File: src/rtl/subtotal_cpu_pkg.sv
// rtl/subtotal_cpu_pkg.sv - shared widths, opcodes and state encoding for subtotal_cpu
package subtotal_cpu_pkg;

  localparam int DEF_DATA_W = 16;
  localparam int DEF_ADDR_W = 12;

  localparam logic [3:0] OP_LDA = 4'd0;
  localparam logic [3:0] OP_STO = 4'd1;
  localparam logic [3:0] OP_ADD = 4'd2;
  localparam logic [3:0] OP_SUB = 4'd3;
  localparam logic [3:0] OP_JMP = 4'd4;
  localparam logic [3:0] OP_JGE = 4'd5;
  localparam logic [3:0] OP_JNE = 4'd6;
  localparam logic [3:0] OP_STP = 4'd7;

  typedef enum logic [1:0] {
    FETCH = 2'd0,
    EXEC  = 2'd1,
    HALT  = 2'd2
  } state_t;

  // Opcodes whose execute cycle touches memory (read or write).
  function automatic logic is_mem_op(input logic [3:0] op);
    return (op == OP_LDA) || (op == OP_STO) || (op == OP_ADD) || (op == OP_SUB);
  endfunction

endpackage

File: src/rtl/subtotal_cpu_if.sv
// rtl/subtotal_cpu_if.sv - shared memory bus between subtotal_cpu and its word memory
interface subtotal_cpu_if
  import subtotal_cpu_pkg::*;
#(
  parameter int DATA_W = DEF_DATA_W,
  parameter int ADDR_W = DEF_ADDR_W
);

  logic [DATA_W-1:0] in_data;
  logic [DATA_W-1:0] out_data;
  logic [ADDR_W-1:0] out_address;
  logic              memrq;
  logic              rnw;

  modport master (
    input  in_data,
    output out_data,
    output out_address,
    output memrq,
    output rnw
  );

  modport slave (
    output in_data,
    input  out_data,
    input  out_address,
    input  memrq,
    input  rnw
  );

endinterface

File: src/rtl/subtotal_cpu_alu.sv
// rtl/subtotal_cpu_alu.sv - accumulator datapath: load pass-through, add, subtract
module subtotal_cpu_alu
  import subtotal_cpu_pkg::*;
#(
  parameter int DATA_W = DEF_DATA_W
) (
  input  logic [3:0]        op,
  input  logic [DATA_W-1:0] acc,
  input  logic [DATA_W-1:0] operand,
  output logic [DATA_W-1:0] result
);

  // Modulo-2^DATA_W arithmetic; no carry or flags are kept.
  always_comb begin
    result = acc;
    case (op)
      OP_LDA:  result = operand;
      OP_ADD:  result = acc + operand;
      OP_SUB:  result = acc - operand;
      default: result = acc;
    endcase
  end

endmodule

File: src/rtl/subtotal_cpu.sv
// rtl/subtotal_cpu.sv - MU0-class accumulator CPU, fetch/execute; jumps enabled by SUBTOTAL_CPU_JUMP_EN
module subtotal_cpu
  import subtotal_cpu_pkg::*;
#(
  parameter int DATA_W   = DEF_DATA_W,
  parameter int ADDR_W   = DEF_ADDR_W,
  parameter int RESET_PC = 0
) (
  input  logic           clk,
  input  logic           rst_n,
  subtotal_cpu_if.master bus
);

  state_t            state;
  logic [ADDR_W-1:0] pc;
  logic [DATA_W-1:0] acc;
  logic [DATA_W-1:0] ir;

  logic [3:0]        opcode;
  logic [ADDR_W-1:0] operand;
  logic [DATA_W-1:0] alu_result;
  logic              jump_taken;

  logic              memrq_c;
  logic              rnw_c;
  logic [ADDR_W-1:0] addr_c;
  logic [DATA_W-1:0] wdata_c;

  assign opcode  = ir[DATA_W-1 -: 4];
  assign operand = ir[ADDR_W-1:0];

  subtotal_cpu_alu #(
    .DATA_W (DATA_W)
  ) u_alu (
    .op      (opcode),
    .acc     (acc),
    .operand (bus.in_data),
    .result  (alu_result)
  );

  // Branch decision for the instruction currently in ir; without jumps 4-6 fall through as NOP.
  always_comb begin
    jump_taken = 1'b0;
`ifdef SUBTOTAL_CPU_JUMP_EN
    case (opcode)
      OP_JMP:  jump_taken = 1'b1;
      OP_JGE:  jump_taken = ~acc[DATA_W-1];
      OP_JNE:  jump_taken = (acc != '0);
      default: jump_taken = 1'b0;
    endcase
`endif
  end

  // Bus drive decoded from state/ir/pc; gated by rst_n so an in-flight write dies with reset.
  always_comb begin
    memrq_c = 1'b0;
    rnw_c   = 1'b1;
    addr_c  = '0;
    wdata_c = '0;
    if (rst_n) begin
      case (state)
        FETCH: begin
          memrq_c = 1'b1;
          addr_c  = pc;
        end
        EXEC: begin
          if (is_mem_op(opcode)) begin
            memrq_c = 1'b1;
            addr_c  = operand;
            if (opcode == OP_STO) begin
              rnw_c   = 1'b0;
              wdata_c = acc;
            end
          end
        end
        default: begin
          memrq_c = 1'b0;
        end
      endcase
    end
  end

  assign bus.memrq       = memrq_c;
  assign bus.rnw         = rnw_c;
  assign bus.out_address = addr_c;
  assign bus.out_data    = wdata_c;

  // Fetch/execute sequencer: two cycles per instruction, HALT is terminal until reset.
  always_ff @(posedge clk or negedge rst_n) begin
    if (!rst_n) begin
      state <= FETCH;
      pc    <= ADDR_W'(RESET_PC);
      acc   <= '0;
      ir    <= '0;
    end else begin
      case (state)
        FETCH: begin
          ir    <= bus.in_data;
          pc    <= pc + 1'b1;
          state <= EXEC;
        end
        EXEC: begin
          if ((opcode == OP_LDA) || (opcode == OP_ADD) || (opcode == OP_SUB)) begin
            acc <= alu_result;
          end
          if (jump_taken) begin
            pc <= operand;
          end
          state <= (opcode == OP_STP) ? HALT : FETCH;
        end
        default: begin
          state <= HALT;
        end
      endcase
    end
  end

endmodule

File: src/flat_wrapper.sv
// flat-port wrapper written by rule: the top's interface ports become plain ports
module subtotal_cpu_flat import subtotal_cpu_pkg::*;
#(
  parameter int DATA_W   = DEF_DATA_W,
  parameter int ADDR_W   = DEF_ADDR_W,
  parameter int RESET_PC = 0
)
  (clk, rst_n, bus_in_data, bus_out_data, bus_out_address, bus_memrq, bus_rnw);
  subtotal_cpu_if #(.DATA_W(DATA_W), .ADDR_W(ADDR_W)) bus_i ();
  input  logic clk;
  input  logic rst_n;
  input wire logic [$bits(bus_i.in_data)-1:0] bus_in_data;
  output wire logic [$bits(bus_i.out_data)-1:0] bus_out_data;
  output wire logic [$bits(bus_i.out_address)-1:0] bus_out_address;
  output wire logic [$bits(bus_i.memrq)-1:0] bus_memrq;
  output wire logic [$bits(bus_i.rnw)-1:0] bus_rnw;
  assign bus_i.in_data = bus_in_data;
  assign bus_out_data = bus_i.out_data;
  assign bus_out_address = bus_i.out_address;
  assign bus_memrq = bus_i.memrq;
  assign bus_rnw = bus_i.rnw;
  subtotal_cpu #(.DATA_W(DATA_W), .ADDR_W(ADDR_W), .RESET_PC(RESET_PC)) u_core (.clk(clk), .rst_n(rst_n), .bus(bus_i));
endmodule
File: config.mk
export PLATFORM = ihp-sg13g2
export DESIGN_NAME = subtotal_cpu_flat
export DESIGN_NICKNAME = d
export VERILOG_FILES = /design/src/rtl/subtotal_cpu_pkg.sv /design/src/rtl/subtotal_cpu_if.sv /design/src/rtl/subtotal_cpu_alu.sv /design/src/rtl/subtotal_cpu.sv /design/src/flat_wrapper.sv
export SDC_FILE = /design/constraint.sdc
export NUM_CORES = 1
export LEC_CHECK = 0
export BUFFER_PORTS_ARGS = -buffer_cell sg13g2_buf_2
export CAP_MARGIN = 20
export CELL_PAD_IN_SITES_DETAIL_PLACEMENT = 0
export CELL_PAD_IN_SITES_GLOBAL_PLACEMENT = 2
export CORE_MARGIN = 25
export CORE_UTILIZATION = 40
export CTS_CLUSTER_SIZE = 5
export DETAILED_ROUTE_END_ITERATION = 16
export GPL_TIMING_DRIVEN = 0
export PLACE_DENSITY_LB_ADDON = 0.1
export SYNTH_ARGS = -nofsm -noshare
export SYNTH_HDL_FRONTEND = slang
export SYNTH_HIERARCHICAL = 1
export SYNTH_SLANG_ARGS = --single-unit
export TNS_END_PERCENT = 20
File: constraint.sdc
create_clock -name clk -period 6.5 [get_ports clk]
set_input_delay 0.65 -clock clk [delete_from_list [all_inputs] [get_ports clk]]
set_output_delay 0.65 -clock clk [all_outputs]
set_load 0.03 [all_outputs]
; After elaboration in Yosys (flattened, before gate mapping)
; Cells that the tools add are included.
[totals]
ff_bits = 46
latch_bits = 0
ramBits = 0
rom_bits = 0
input_bits = 18
output_inout_bits = 30
wordCells = 38
mem_count = 0
[classes]
n_addsub = 3
n_mul = 0
n_div = 0
magnitude_cmp = 0
n_eq_ne = 5
shifts = 0
muxes = 17
bitwise = 0
reduce_logical = 9
[ops]
columns = operator, count
row1 = 2-to-1 mux 16 bit, 4
row2 = case mux 16 bit (3 select lines), 1
row3 = 2-to-1 mux 12 bit, 2
row4 = case mux 12 bit (2 select lines), 1
row5 = adder 16 bit, 1
row6 = subtractor 16 bit, 1
row7 = adder 12 x 1 -> 12 bit (second input constant), 1
row8 = == test 4 x 2 -> 1 bit (second input constant), 2
row9 = 2-to-1 mux 1 bit, 6
row10 = logical OR 1 bit, 5
row11 = == test 4 x 1 -> 1 bit (second input constant), 1
row12 = == test 4 x 3 -> 1 bit (second input constant), 1
row13 = zero test 4 bit, 1
row14 = case mux 2 bit (2 select lines), 1
row15 = AND reduction 3 bit, 1
row16 = nonzero test 3 bit, 1
row17 = == test 2 x 1 -> 1 bit (second input constant), 1
row18 = zero test 2 bit, 1
row19 = 2-to-1 mux 2 bit, 1
row20 = case mux 1 bit (2 select lines), 1

; Depth between registers and ports, before layout
; Gate-level depths: netlist (run 1).
[depth]
ltp_word = 7
depth_mapped = 14
mapped_depth_nobuf = 12

; By module
; Netlist (run 1), hierarchy kept.
[by_module_without_submodules]
columns = mod, instances, cells_each, area_each_um2, seq_area_each_um2
row1 = subtotal_cpu, 1, 195, 3757.6, 2253.5
row2 = subtotal_cpu_alu, 1, 364, 3602.6, 0.0

; Worst setup path after synthesis (run 1)
; No wires, ideal clock.
[synth_path]
kind = input to register
start = in bus_in_data[2]
end = reg u_core.acc[14]
setup_ps = 119
arrival_ps = 2624
t_required_ps = 6381
setup_slack_ps = 3758
cell_stages = 13
path_buffers = 1
path_cell_list = buf_16 nor4_2 a22oi_1 xnor2_1 xnor2_1 nor4_2 a221oi_1 nor4_2 o21ai_1 xnor2_1 mux2_1 o21ai_1 mux2_1
[synth_via]
elab_chain_cells = 2
word_cells_on_any_way = 3
cone_classes = add/sub (2) / mux (1)
[synth_lines]
columns = element, line_no
row1 = start: declaration, flat_wrapper.sv:12  ; input wire logic [$bits(bus_i.in_data)-1:0] bus_in_data;
row2 = subtractor 16 bit / adder 16 bit (equally long branches), "subtotal_cpu_alu.sv:19, subtotal_cpu_alu.sv:18"
row3 = case mux 16 bit (3 select lines) *, subtotal_cpu_alu.sv:16  ; case (op)
row4 = named net u_core.alu_result[14], subtotal_cpu.sv:21  ; logic [DATA_W-1:0] alu_result;
row5 = end signal: assignment, subtotal_cpu.sv:104  ; acc <= alu_result;
row6 = end: declaration, subtotal_cpu.sv:16  ; logic [DATA_W-1:0] acc;
; Mark *: on every way through the listed nets, which the timed path passes. The rest lies on a longest branch.
; A chain may end at the register's enable or synchronous reset.

; Worst setup path in the final report (run 1)
; Same ends and word-level chain as after synthesis.

==> results of run 1 <==
## power by group
part           internal [mW]  switching [mW]
Combinational          0.295           0.424
Clock                 0.0521          0.0713
Sequential             0.544          0.0608
## routing by layer
layer / routed length (um) / vias up
Metal5: 0 / -
Metal1: - / 2158
Metal4: 524 / 0
Metal2: 9639 / 1947
Metal3: 8468 / 100
## worst register-to-register path: stages, from the launching register on
cell      delay, ns
dfrbpq_1       0.19
buf_1          0.16
and2_1         0.14
buf_1          0.09
buf_1          0.17
nand2_1        0.12
buf_1          0.14
buf_1          0.19
a22oi_1        0.12
o21ai_1        0.08
a221oi_1       0.25
a21oi_1        0.14
nor4_2         0.30
o21ai_1        0.26
xnor2_1        0.16
mux2_1         0.14
o21ai_1        0.09
mux2_1         0.11
## cell type report
type / instances / area, sq um / share of cell area
flip-flops and latches: 46 / 2253 / 0.2742
clock inverters: 2 / 10.89 / 0.001325
inverters: 42 / 228.6 / 0.02781
clock buffers: 9 / 130.6 / 0.01589
multi-input cells: 424 / 4463 / 0.5430
repair buffers: 87 / 716.7 / 0.08720
plain buffers: 47 / 415.5 / 0.05055
## state kept, by name, summed over array words and instances, names as in the netlist
name / cells
u_core/ir: 16
u_core/acc: 16
u_core/pc: 12
u_core/state: 2
## cells by family after synthesis
kind of cell,count (synthesis)
buffers and inverters,89
xor gates and xnor gates,40
AOI/OAI and AO/OA,139
DFF,46
and+or+nand+nor,219
muxes,26
## cell usage after synthesis (all sizes together), types with 3 or more instances
library cell / instances / area [sq um]
a21o: 13 / 165.1
a21oi: 23 / 208.7
a221oi: 18 / 261.3
a22oi: 20 / 217.0
and2: 29 / 263.1
and3: 5 / 63.50
buf: 47 / 415.5
dfrbpq: 46 / 2253
inv: 42 / 228.6
mux2: 26 / 471.7
nand2: 47 / 341.1
nand2b: 7 / 63.50
nand3: 23 / 208.7
nand4: 11 / 119.8
nor2: 46 / 341.1
nor2b: 7 / 67.13
nor3: 15 / 136.1
nor4: 12 / 174.2
o21ai: 65 / 589.7
or2: 9 / 81.65
or3: 3 / 38.10
or4: 3 / 43.55
xnor2: 26 / 377.4
xor2: 14 / 203.2
## through the flow
stage	power [mW]	cell area, sq um	instances
floorplan	1.130	7361	559
global placement	1.285	7787	606
detailed placement	1.323	8078	646
CTS	1.450	8219	657
global route	1.559	8219	657
finish	1.448	8219	657
## worst max-delay path by stage
stage,to,cells past startpoint,slack (ns),startpoint
2_1_floorplan,u_core/acc[14],13,3.76,bus_in_data[2]
3_3_place_gp,u_core/acc[14],14,3.13,bus_in_data[2]
3_5_place_dp,u_core/acc[14],16,2.99,bus_in_data[2]
4_1_cts,u_core/acc[14],16,3.26,bus_in_data[2]
5_1_grt,u_core/acc[14],16,2.99,bus_in_data[2]
6_report,u_core/acc[14],16,3.19,bus_in_data[2]
==> impl_metrics.json, run 1 <==
{
  "power_leakage_nw": 625.2,
  "worstPathRequired_ns": 6.62,
  "cp-start-kind": "input pin",
  "hold_viol": 0,
  "synth.mux.area_fraction": 0.06409,
  "clk_path_buf_depth": 2,
  "clk_latency_ns": 0.24,
  "slew_viol_final": 0,
  "drv_fanout": 0,
  "metal3_usage": 0.1175,
  "cts-htree-levels": 3,
  "grt_pass1_wl_um": 28980,
  "grt_use_metal4": 0,
  "critPathTopFamily": "simple AND/OR/NAND/NOR gates",
  "syn_area_sq_um": 7361,
  "layout_commonest_cell": "buf_1",
  "ir_worst_vdd_mv": 1.906,
  "drt-initial-drc-count": 234,
  "rr_endpoint": "u_core/acc[14]",
  "pre_cts_slack_ns": 2.995,
  "fin_setup_tns_ns": 0,
  "yosys.area_share.simple": 0.2675,
  "fin_crit_ns": 3.308,
  "ant_nets": 0,
  "antenna_found_initial": 0,
  "die_h_um": 185.7,
  "fin_ws_ns": 3.192,
  "clk_pin_slew_worst_paths_ns": 0.05,
  "wirelength_um": 18630,
  "routed_via_density": 6.400,
  "finClkSkew_ns": 0.01403,
  "die_w_um": 185.7,
  "synth.ff_latch_count": 46,
  "hold_start": "u_core/pc[11]",
  "max_cap_violations": 0,
  "cts_setup_buffers": 0,
  "cts_buffers": 9,
  "dr.pass1.iters": 5,
  "drive_gt1_frac": 0.1111,
  "synth_cell_types": 33,
  "whs_endpoint": "u_core/pc[11]",
  "regToRegSetupSlack_ns": 3.54,
  "layout_common_cells": "77 x buf_1, 65 x o21ai_1, 54 x buf_2",
  "synth_ff_type": "dfrbpq_1",
  "dieArea_sq_um": 34470,
  "min_path_type": "reg -> reg",
  "gr-total-overflow": 0,
  "critPathMaxFanout": 8,
  "post-dp-hpwl_um": 15010,
  "worstPathArrival_ns": 3.43,
  "synth_warnings": 5,
  "worst_path_largest_cell_delay_ns": 0.35,
  "cts_root_buffer": "buf_4",
  "hold_depth": 1,
  "nets": 675,
  "synthXorXnorAreaFrac": 0.07888,
  "rows": 35,
  "whs_ns": 0.2783,
  "power_density_nw_per_um2": 176.2,
  "rsz0062_at_grt": "no",
  "crit_type": "in -> reg",
  "num_vias": 4205,
  "fmax_ghz": 0.3023,
  "diodes": 0,
  "gr-usage-metal2": 0.1871,
  "synthesis.nets": 577,
  "place_congestion": 0.4854,
  "crit_buf_inv": 4,
  "tap_cells": 0,
  "cts_tree": "built",
  "ctsHoldBuffers": 0,
  "finalCritPeriodShare": 0.5088,
  "wl_per_cell_um": 28.36,
  "syn_area_per_cell_sq_um": 13.17,
  "core-area_sq_um": 17840,
  "drc": 0,
  "utilization": 0.4606,
  "io-pin-count": 48,
  "crit_chain": "buf_2 > buf_16 > buf_1 > nor4_2 > buf_1 > a22oi_1 > xnor2_1 > xnor2_1 > nor4_2 > a221oi_1 > nor4_2 > o21ai_1 > xnor2_1 > mux2_1 > o21ai_1 > mux2_1",
  "slew_headroom": 0.6757,
  "cpMaxStageDelayCell": "nor4_2",
  "cts_resized": 0,
  "outcome": "completed",
  "r2r_cells": 17,
  "timing.rr.start": "u_core/ir[13]",
  "initial_core_util": 0.4125,
  "worst_setup_path_end_kind": "register",
  "setup-violations-final": 0,
  "synthCells": 559,
  "grt_start_max_net_pins": 9,
  "area_growth_pct": 11.66,
  "synth_compound_area_frac": 0.1959,
  "synth_seq_area_share": 0.3062,
  "nFillCells": 1164,
  "portBuffers": 47,
  "synth_comb_area_leader": "simple AND/OR/NAND/NOR gates",
  "grt_pass1_vias": 4225,
  "grt_usage": 0.07424,
  "busiest_layer": "Metal2",
  "clkSinkCount": 46,
  "worst_slew_pin_slew_ns": 0.8131
}
No activity file was read; power rests on OpenSTA's default activity.
==> run 2: changes to the inputs <==
- CORE_UTILIZATION: 40 -> 38
- clock period: 6.5 -> 3.1 ns (I/O delays scaled with it)
==> run 2 against run 1 <==
Setup slack worse by 2.9 ns. Hold slack better by 0.0030 ns. Wire length down 0.78%. Largest power group unchanged. Via count is 0.52% higher. Sequential power grew 110%. Combinational power increased by 110%. Design area is 1.5% higher. Critical path type is now reg -> reg.
==> impl_metrics.json, run 2 (synthesized netlist as in run 1, its figures left out) <==
{
  "grt_pass1_wl_um": 28240,
  "hold_start": "u_core/pc[11]",
  "cpMaxStageDelayCell": "a221oi_1",
  "setup-violations-final": 0,
  "post-dp-hpwl_um": 14900,
  "die_h_um": 189.2,
  "power_density_nw_per_um2": 380.4,
  "finClkSkew_ns": 0.009061,
  "crit_chain": "buf_1 > and2_1 > buf_1 > buf_1 > nand2_1 > buf_1 > buf_2 > a221oi_1 > nand4_1 > buf_1 > a221oi_1 > nor4_2 > buf_2 > o21ai_1 > buf_2 > mux2_1 > or4_1 > mux2_1",
  "hold_depth": 1,
  "crit_type": "reg -> reg",
  "nets": 680,
  "critPathMaxFanout": 8,
  "power_mw": 3.174,
  "tap_cells": 0,
  "cp-start-kind": "register",
  "outcome": "completed",
  "critPathLaunch": "u_core/ir[13]",
  "cts_root_buffer": "buf_8",
  "top_regs": "u_core/acc (16), u_core/ir (16), u_core/pc (12)",
  "num_vias": 4227,
  "grt_start_max_net_pins": 9,
  "worst_path_largest_cell_delay_ns": 0.19,
  "worstPathRequired_ns": 3.16,
  "cts_tree": "built",
  "layout_commonest_cell": "buf_1",
  "routed_via_density": 6.385,
  "timing.rr.start": "u_core/ir[13]",
  "whs_endpoint": "u_core/pc[11]",
  "wirelength_um": 18490,
  "nFillCells": 1229,
  "dieArea_sq_um": 35790,
  "drt-initial-drc-count": 280,
  "cp_common_cell": "buf_1",
  "io-pin-count": 48,
  "regToRegSetupSlack_ns": 0.31,
  "r2r_cells": 18,
  "fin_crit_ns": 2.792,
  "portBuffers": 47,
  "grt_pass1_vias": 4163,
  "diodes": 0,
  "min_path_type": "reg -> reg",
  "core-area_sq_um": 18880,
  "initial_core_util": 0.3899,
  "clk_pin_slew_worst_paths_ns": 0.03,
  "ant_nets": 0,
  "ir_worst_vdd_mv": 3.693,
  "wl_metal3_um": 8106,
  "drc": 0,
  "grt_usage": 0.06879,
  "rr_endpoint": "u_core/acc[15]",
  "hold_viol": 0,
  "wl_per_cell_um": 27.93,
  "ctsHoldBuffers": 0,
  "worstPathArrival_ns": 2.85,
  "drv_fanout": 0,
  "rows": 36,
  "worst_slew_pin_slew_ns": 0.7229,
  "fmax_ghz": 0.3581,
  "slew_headroom": 0.7117,
  "power_leakage_nw": 686.1,
  "dr.pass1.iters": 6,
  "worst_setup_path_end_kind": "register",
  "clkSinkCount": 46,
  "cts-htree-levels": 3,
  "finalCritPeriodShare": 0.9008,
  "die_w_um": 189.2,
  "place_congestion": 0.4977,
  "wl_metal4_um": 689,
  "antenna_found_initial": 0,
  "clk_latency_ns": 0.18,
  "rsz0062_at_grt": "no",
  "fin_setup_tns_ns": 0,
  "layout_common_cells": "79 x buf_1, 65 x o21ai_1, 57 x buf_2",
  "slew_viol_final": 0,
  "clk_path_buf_depth": 2,
  "drive_gt1_frac": 0.1148,
  "area_growth_pct": 13.33,
  "gr-total-overflow": 0,
  "wl_metal2_um": 9672,
  "cts_buffers": 9,
  "max_cap_violations": 0
}
[run 2: cell type report]
type | instances | area (sq um) | area share
repair buffers | 92 | 758.4 | 0.09091
flip-flops and latches | 46 | 2253 | 0.2701
clock inverters | 2 | 10.89 | 0.001305
clock buffers | 9 | 212.3 | 0.02545
plain buffers | 47 | 415.5 | 0.04980
multi-input cells | 424 | 4463 | 0.5350
inverters | 42 | 228.6 | 0.02740
[run 2: power by group]
part | switching (mW) | internal, mW
Sequential | 0.130 | 1.14
Clock | 0.164 | 0.216
Combinational | 0.884 | 0.635
Total | 1.18 | 2.00
[run 2: critical path, delay by kind of cell, from the launching register on]
family	cells	cell delay (ns)
buffers and inverters	8	1.11
AND/OR/NAND/NOR	5	0.69
AO/OA/AOI/OAI	3	0.44
multiplexers	2	0.28
flip-flops	1	0.18
[run 2: how the worst max path moves through the flow]
stage          depth (start not counted)             end  slack [ns]
2_1_floorplan                         13  u_core/acc[14]        0.70
3_3_place_gp                          14  u_core/acc[14]        0.08
3_5_place_dp                          17  u_core/acc[14]        0.14
4_1_cts                               17  u_core/acc[14]        0.11
5_1_grt                               19  u_core/acc[13]        0.05
6_report                              18  u_core/acc[15]        0.31
[run 2: per-stage QoR]
stage               setup WS, ns  utilization  instance area (sq um)  hold WS, ns  std cells
floorplan                 0.6976            -                   7361       0.2559        559
global placement         0.08226       0.4125                   7787       0.2711        606
detailed placement        0.1377       0.4279                   8078       0.2720        646
CTS                       0.1134       0.4397                   8301       0.2830        657
global route             0.04920       0.4419                   8343       0.2897        662
finish                    0.3076       0.4419                   8343       0.2813        662
[run 2: timing repair]
action,CTS,global route
endpoints found under the setup margin,0,4
resized for setup,0,1
setup buffers,0,5
[run 2: layer usage]
| layer | vias up | track usage | share of wire |
|---|---|---|---|
| Metal4 | 2 | 0.001361 | 0.037 |
| Metal3 | 102 | 0.1088 | 0.44 |
| Metal5 | - | 0 | 0.00097 |
| Metal2 | 1945 | 0.1721 | 0.52 |
| Metal1 | 2178 | - | - |
==> run 3: changes to the inputs <==
- CORE_MARGIN: 25 -> 35
- clock period: 3.1 -> 2.7 ns (I/O delays scaled with it)
==> run 3 against run 2 <==
Sequential cell count unchanged. Design area grew 1.1%. Critical endpoint unchanged. Total power up 17%. Hold slack worse by 0.013 ns. Count of clock-buffer cells in the layout unchanged. Critical path depth shrank 2. Critical path type is now in -> reg. Die area is 22% higher. Global-route usage shrank 1.2 points.
==> impl_metrics.json, run 3 (synthesized netlist as in run 1, its figures left out) <==
{
  "max_cap_violations": 0,
  "ctsHoldBuffers": 0,
  "comb_power_share": 0.486,
  "num_vias": 4304,
  "ant_nets": 0,
  "crit_type": "in -> reg",
  "critPathMaxFanout": 8,
  "p_int_mw": 2.328,
  "cts_root_buffer": "buf_8",
  "clk_latency_ns": 0.18,
  "place_congestion": 0.4923,
  "initial_core_util": 0.3899,
  "outcome": "completed",
  "portBuffers": 47,
  "cp-start-kind": "input pin",
  "crit_end": "u_core/acc[15]",
  "net-switching-power_mw": 1.372,
  "placed_cell_area_sq_um": 8078,
  "core-area_sq_um": 18880,
  "post-dp-hpwl_um": 15360,
  "fin_crit_ns": 2.544,
  "diodes": 0,
  "worstPathRequired_ns": 2.76,
  "grt_pass1_wl_um": 28890,
  "rr_endpoint": "u_core/acc[15]",
  "layout_common_cells": "75 x buf_1, 65 x o21ai_1, 58 x buf_2",
  "finalCritPeriodShare": 0.9421,
  "cts_tree": "built",
  "wl_per_cell_um": 28.65,
  "dieArea_sq_um": 43760,
  "wirelength_um": 19050,
  "drc": 0,
  "io-pin-count": 48,
  "dp.cells": 646,
  "drv_fanout": 0,
  "gr-total-overflow": 0,
  "grt_pass1_vias": 4191,
  "worstPathArrival_ns": 2.60,
  "rsz0062_at_grt": "no",
  "slew_viol_final": 0,
  "area_growth_pct": 14.62,
  "hold_viol": 0,
  "clk_pin_slew_worst_paths_ns": 0.03,
  "rows": 36,
  "min_path_type": "in -> reg",
  "tap_cells": 0,
  "fmax_ghz": 0.3931,
  "finClkSkew_ns": 0.008182,
  "die_h_um": 209.2,
  "fin_cells": 665,
  "dr.pass1.iters": 5,
  "slew_headroom": 0.7340,
  "grt_start_max_net_pins": 9,
  "clkSinkCount": 46,
  "clk_path_buf_depth": 2,
  "critPathLaunch": "bus_in_data[1]",
  "r2r_cells": 17,
  "nets": 683,
  "postLayoutCellArea_sq_um": 8437,
  "drt-initial-drc-count": 263,
  "seqPwrFrac": 0.396,
  "grt_usage": 0.05675,
  "p_clk_frac": 0.118,
  "power_leakage_nw": 682.9,
  "cts_buffers": 9,
  "layout_commonest_cell": "buf_1",
  "routed_via_density": 6.472,
  "worst_setup_path_end_kind": "register",
  "cts-htree-levels": 3,
  "worst_slew_pin_slew_ns": 0.6670,
  "timing.rr.start": "u_core/ir[13]",
  "die_w_um": 209.2,
  "ir_worst_vdd_mv": 14.66,
  "drive_gt1_frac": 0.1293,
  "regToRegSetupSlack_ns": 0.20,
  "power_density_nw_per_um2": 438.6,
  "setup-violations-final": 0,
  "top_regs": "u_core/acc (16), u_core/ir (16), u_core/pc (12)",
  "sw_frac_of_total": 0.3708,
  "antenna_found_initial": 0
}
-- run 3: layout make-up --
cell class	instances	area, sq um
clock buffer	9	212.3
clock inverter	2	10.89
fill	1228	10440
sequential	46	2255
multi-input combinational	424	4471
buffer	46	426.4
inverter	42	228.6
timing repair buffer	96	832.8
-- run 3: worst max-delay path: stages --
cell and delay (ns):
buf_2 0.08, buf_1 0.09, buf_1 0.14, or4_1 0.22, buf_1 0.14, nor3_1 0.29
nor4_1 0.11, a221oi_1 0.20, a21oi_1 0.14, nor4_2 0.16, buf_2 0.15, o21ai_1 0.07
buf_2 0.10, mux2_1 0.13, or4_1 0.19, mux2_1 0.11
-- run 3: repair_timing --
item | in CTS | in global routing
resized for setup | 6 | 12
setup buffers | 2 | 7
pin swaps | 3 | 7
endpoints found under the setup margin | 4 | 4
cloned | 0 | 0
-- run 3: worst min-delay path by stage --
stage                              start             to  slack [ns]  depth (start not counted)
after floorplan            u_core/pc[11]  u_core/pc[11]        0.26                          1
after global placement     u_core/pc[11]  u_core/pc[11]        0.27                          1
after detailed placement   u_core/pc[11]  u_core/pc[11]        0.27                          1
after CTS                 bus_in_data[3]   u_core/ir[3]        0.25                          3
after global routing      bus_in_data[7]   u_core/ir[7]        0.24                          3
final                     bus_in_data[3]   u_core/ir[3]        0.27                          3
-- run 3: layer usage --
layer / global-route usage / vias up / wire, um
Metal5: 0 / - / 0
Metal1: - / 2182 / -
Metal3: 0.08833 / 139 / 8282
Metal4: 0.0004874 / 0 / 982
Metal2: 0.1440 / 1983 / 9785
-- run 3: power by group through the flow --
stage	Combinational [mW]	Sequential [mW]	Clock, mW
finish	1.80	1.46	0.436
global route	1.99	1.49	0.468
CTS	1.76	1.47	0.442
detailed placement	1.72	1.47	0
global placement	1.63	1.48	0
floorplan	1.29	1.43	0
-- run 3: metrics by stage --
stage,setup slack (ns),util,setup TNS (ns),total power [mW],hold slack (ns)
after CTS,0.001245,0.4414,0,3.665,0.2453
after detailed placement,-0.3794,0.4279,-1.229,3.197,0.2719
final,0.1564,0.4469,0,3.701,0.2680
after global placement,-0.2573,0.4125,-0.7064,3.104,0.2696
after floorplan,0.3376,-,0,2.721,0.2559
after global routing,0.004286,0.4469,0,3.952,0.2441
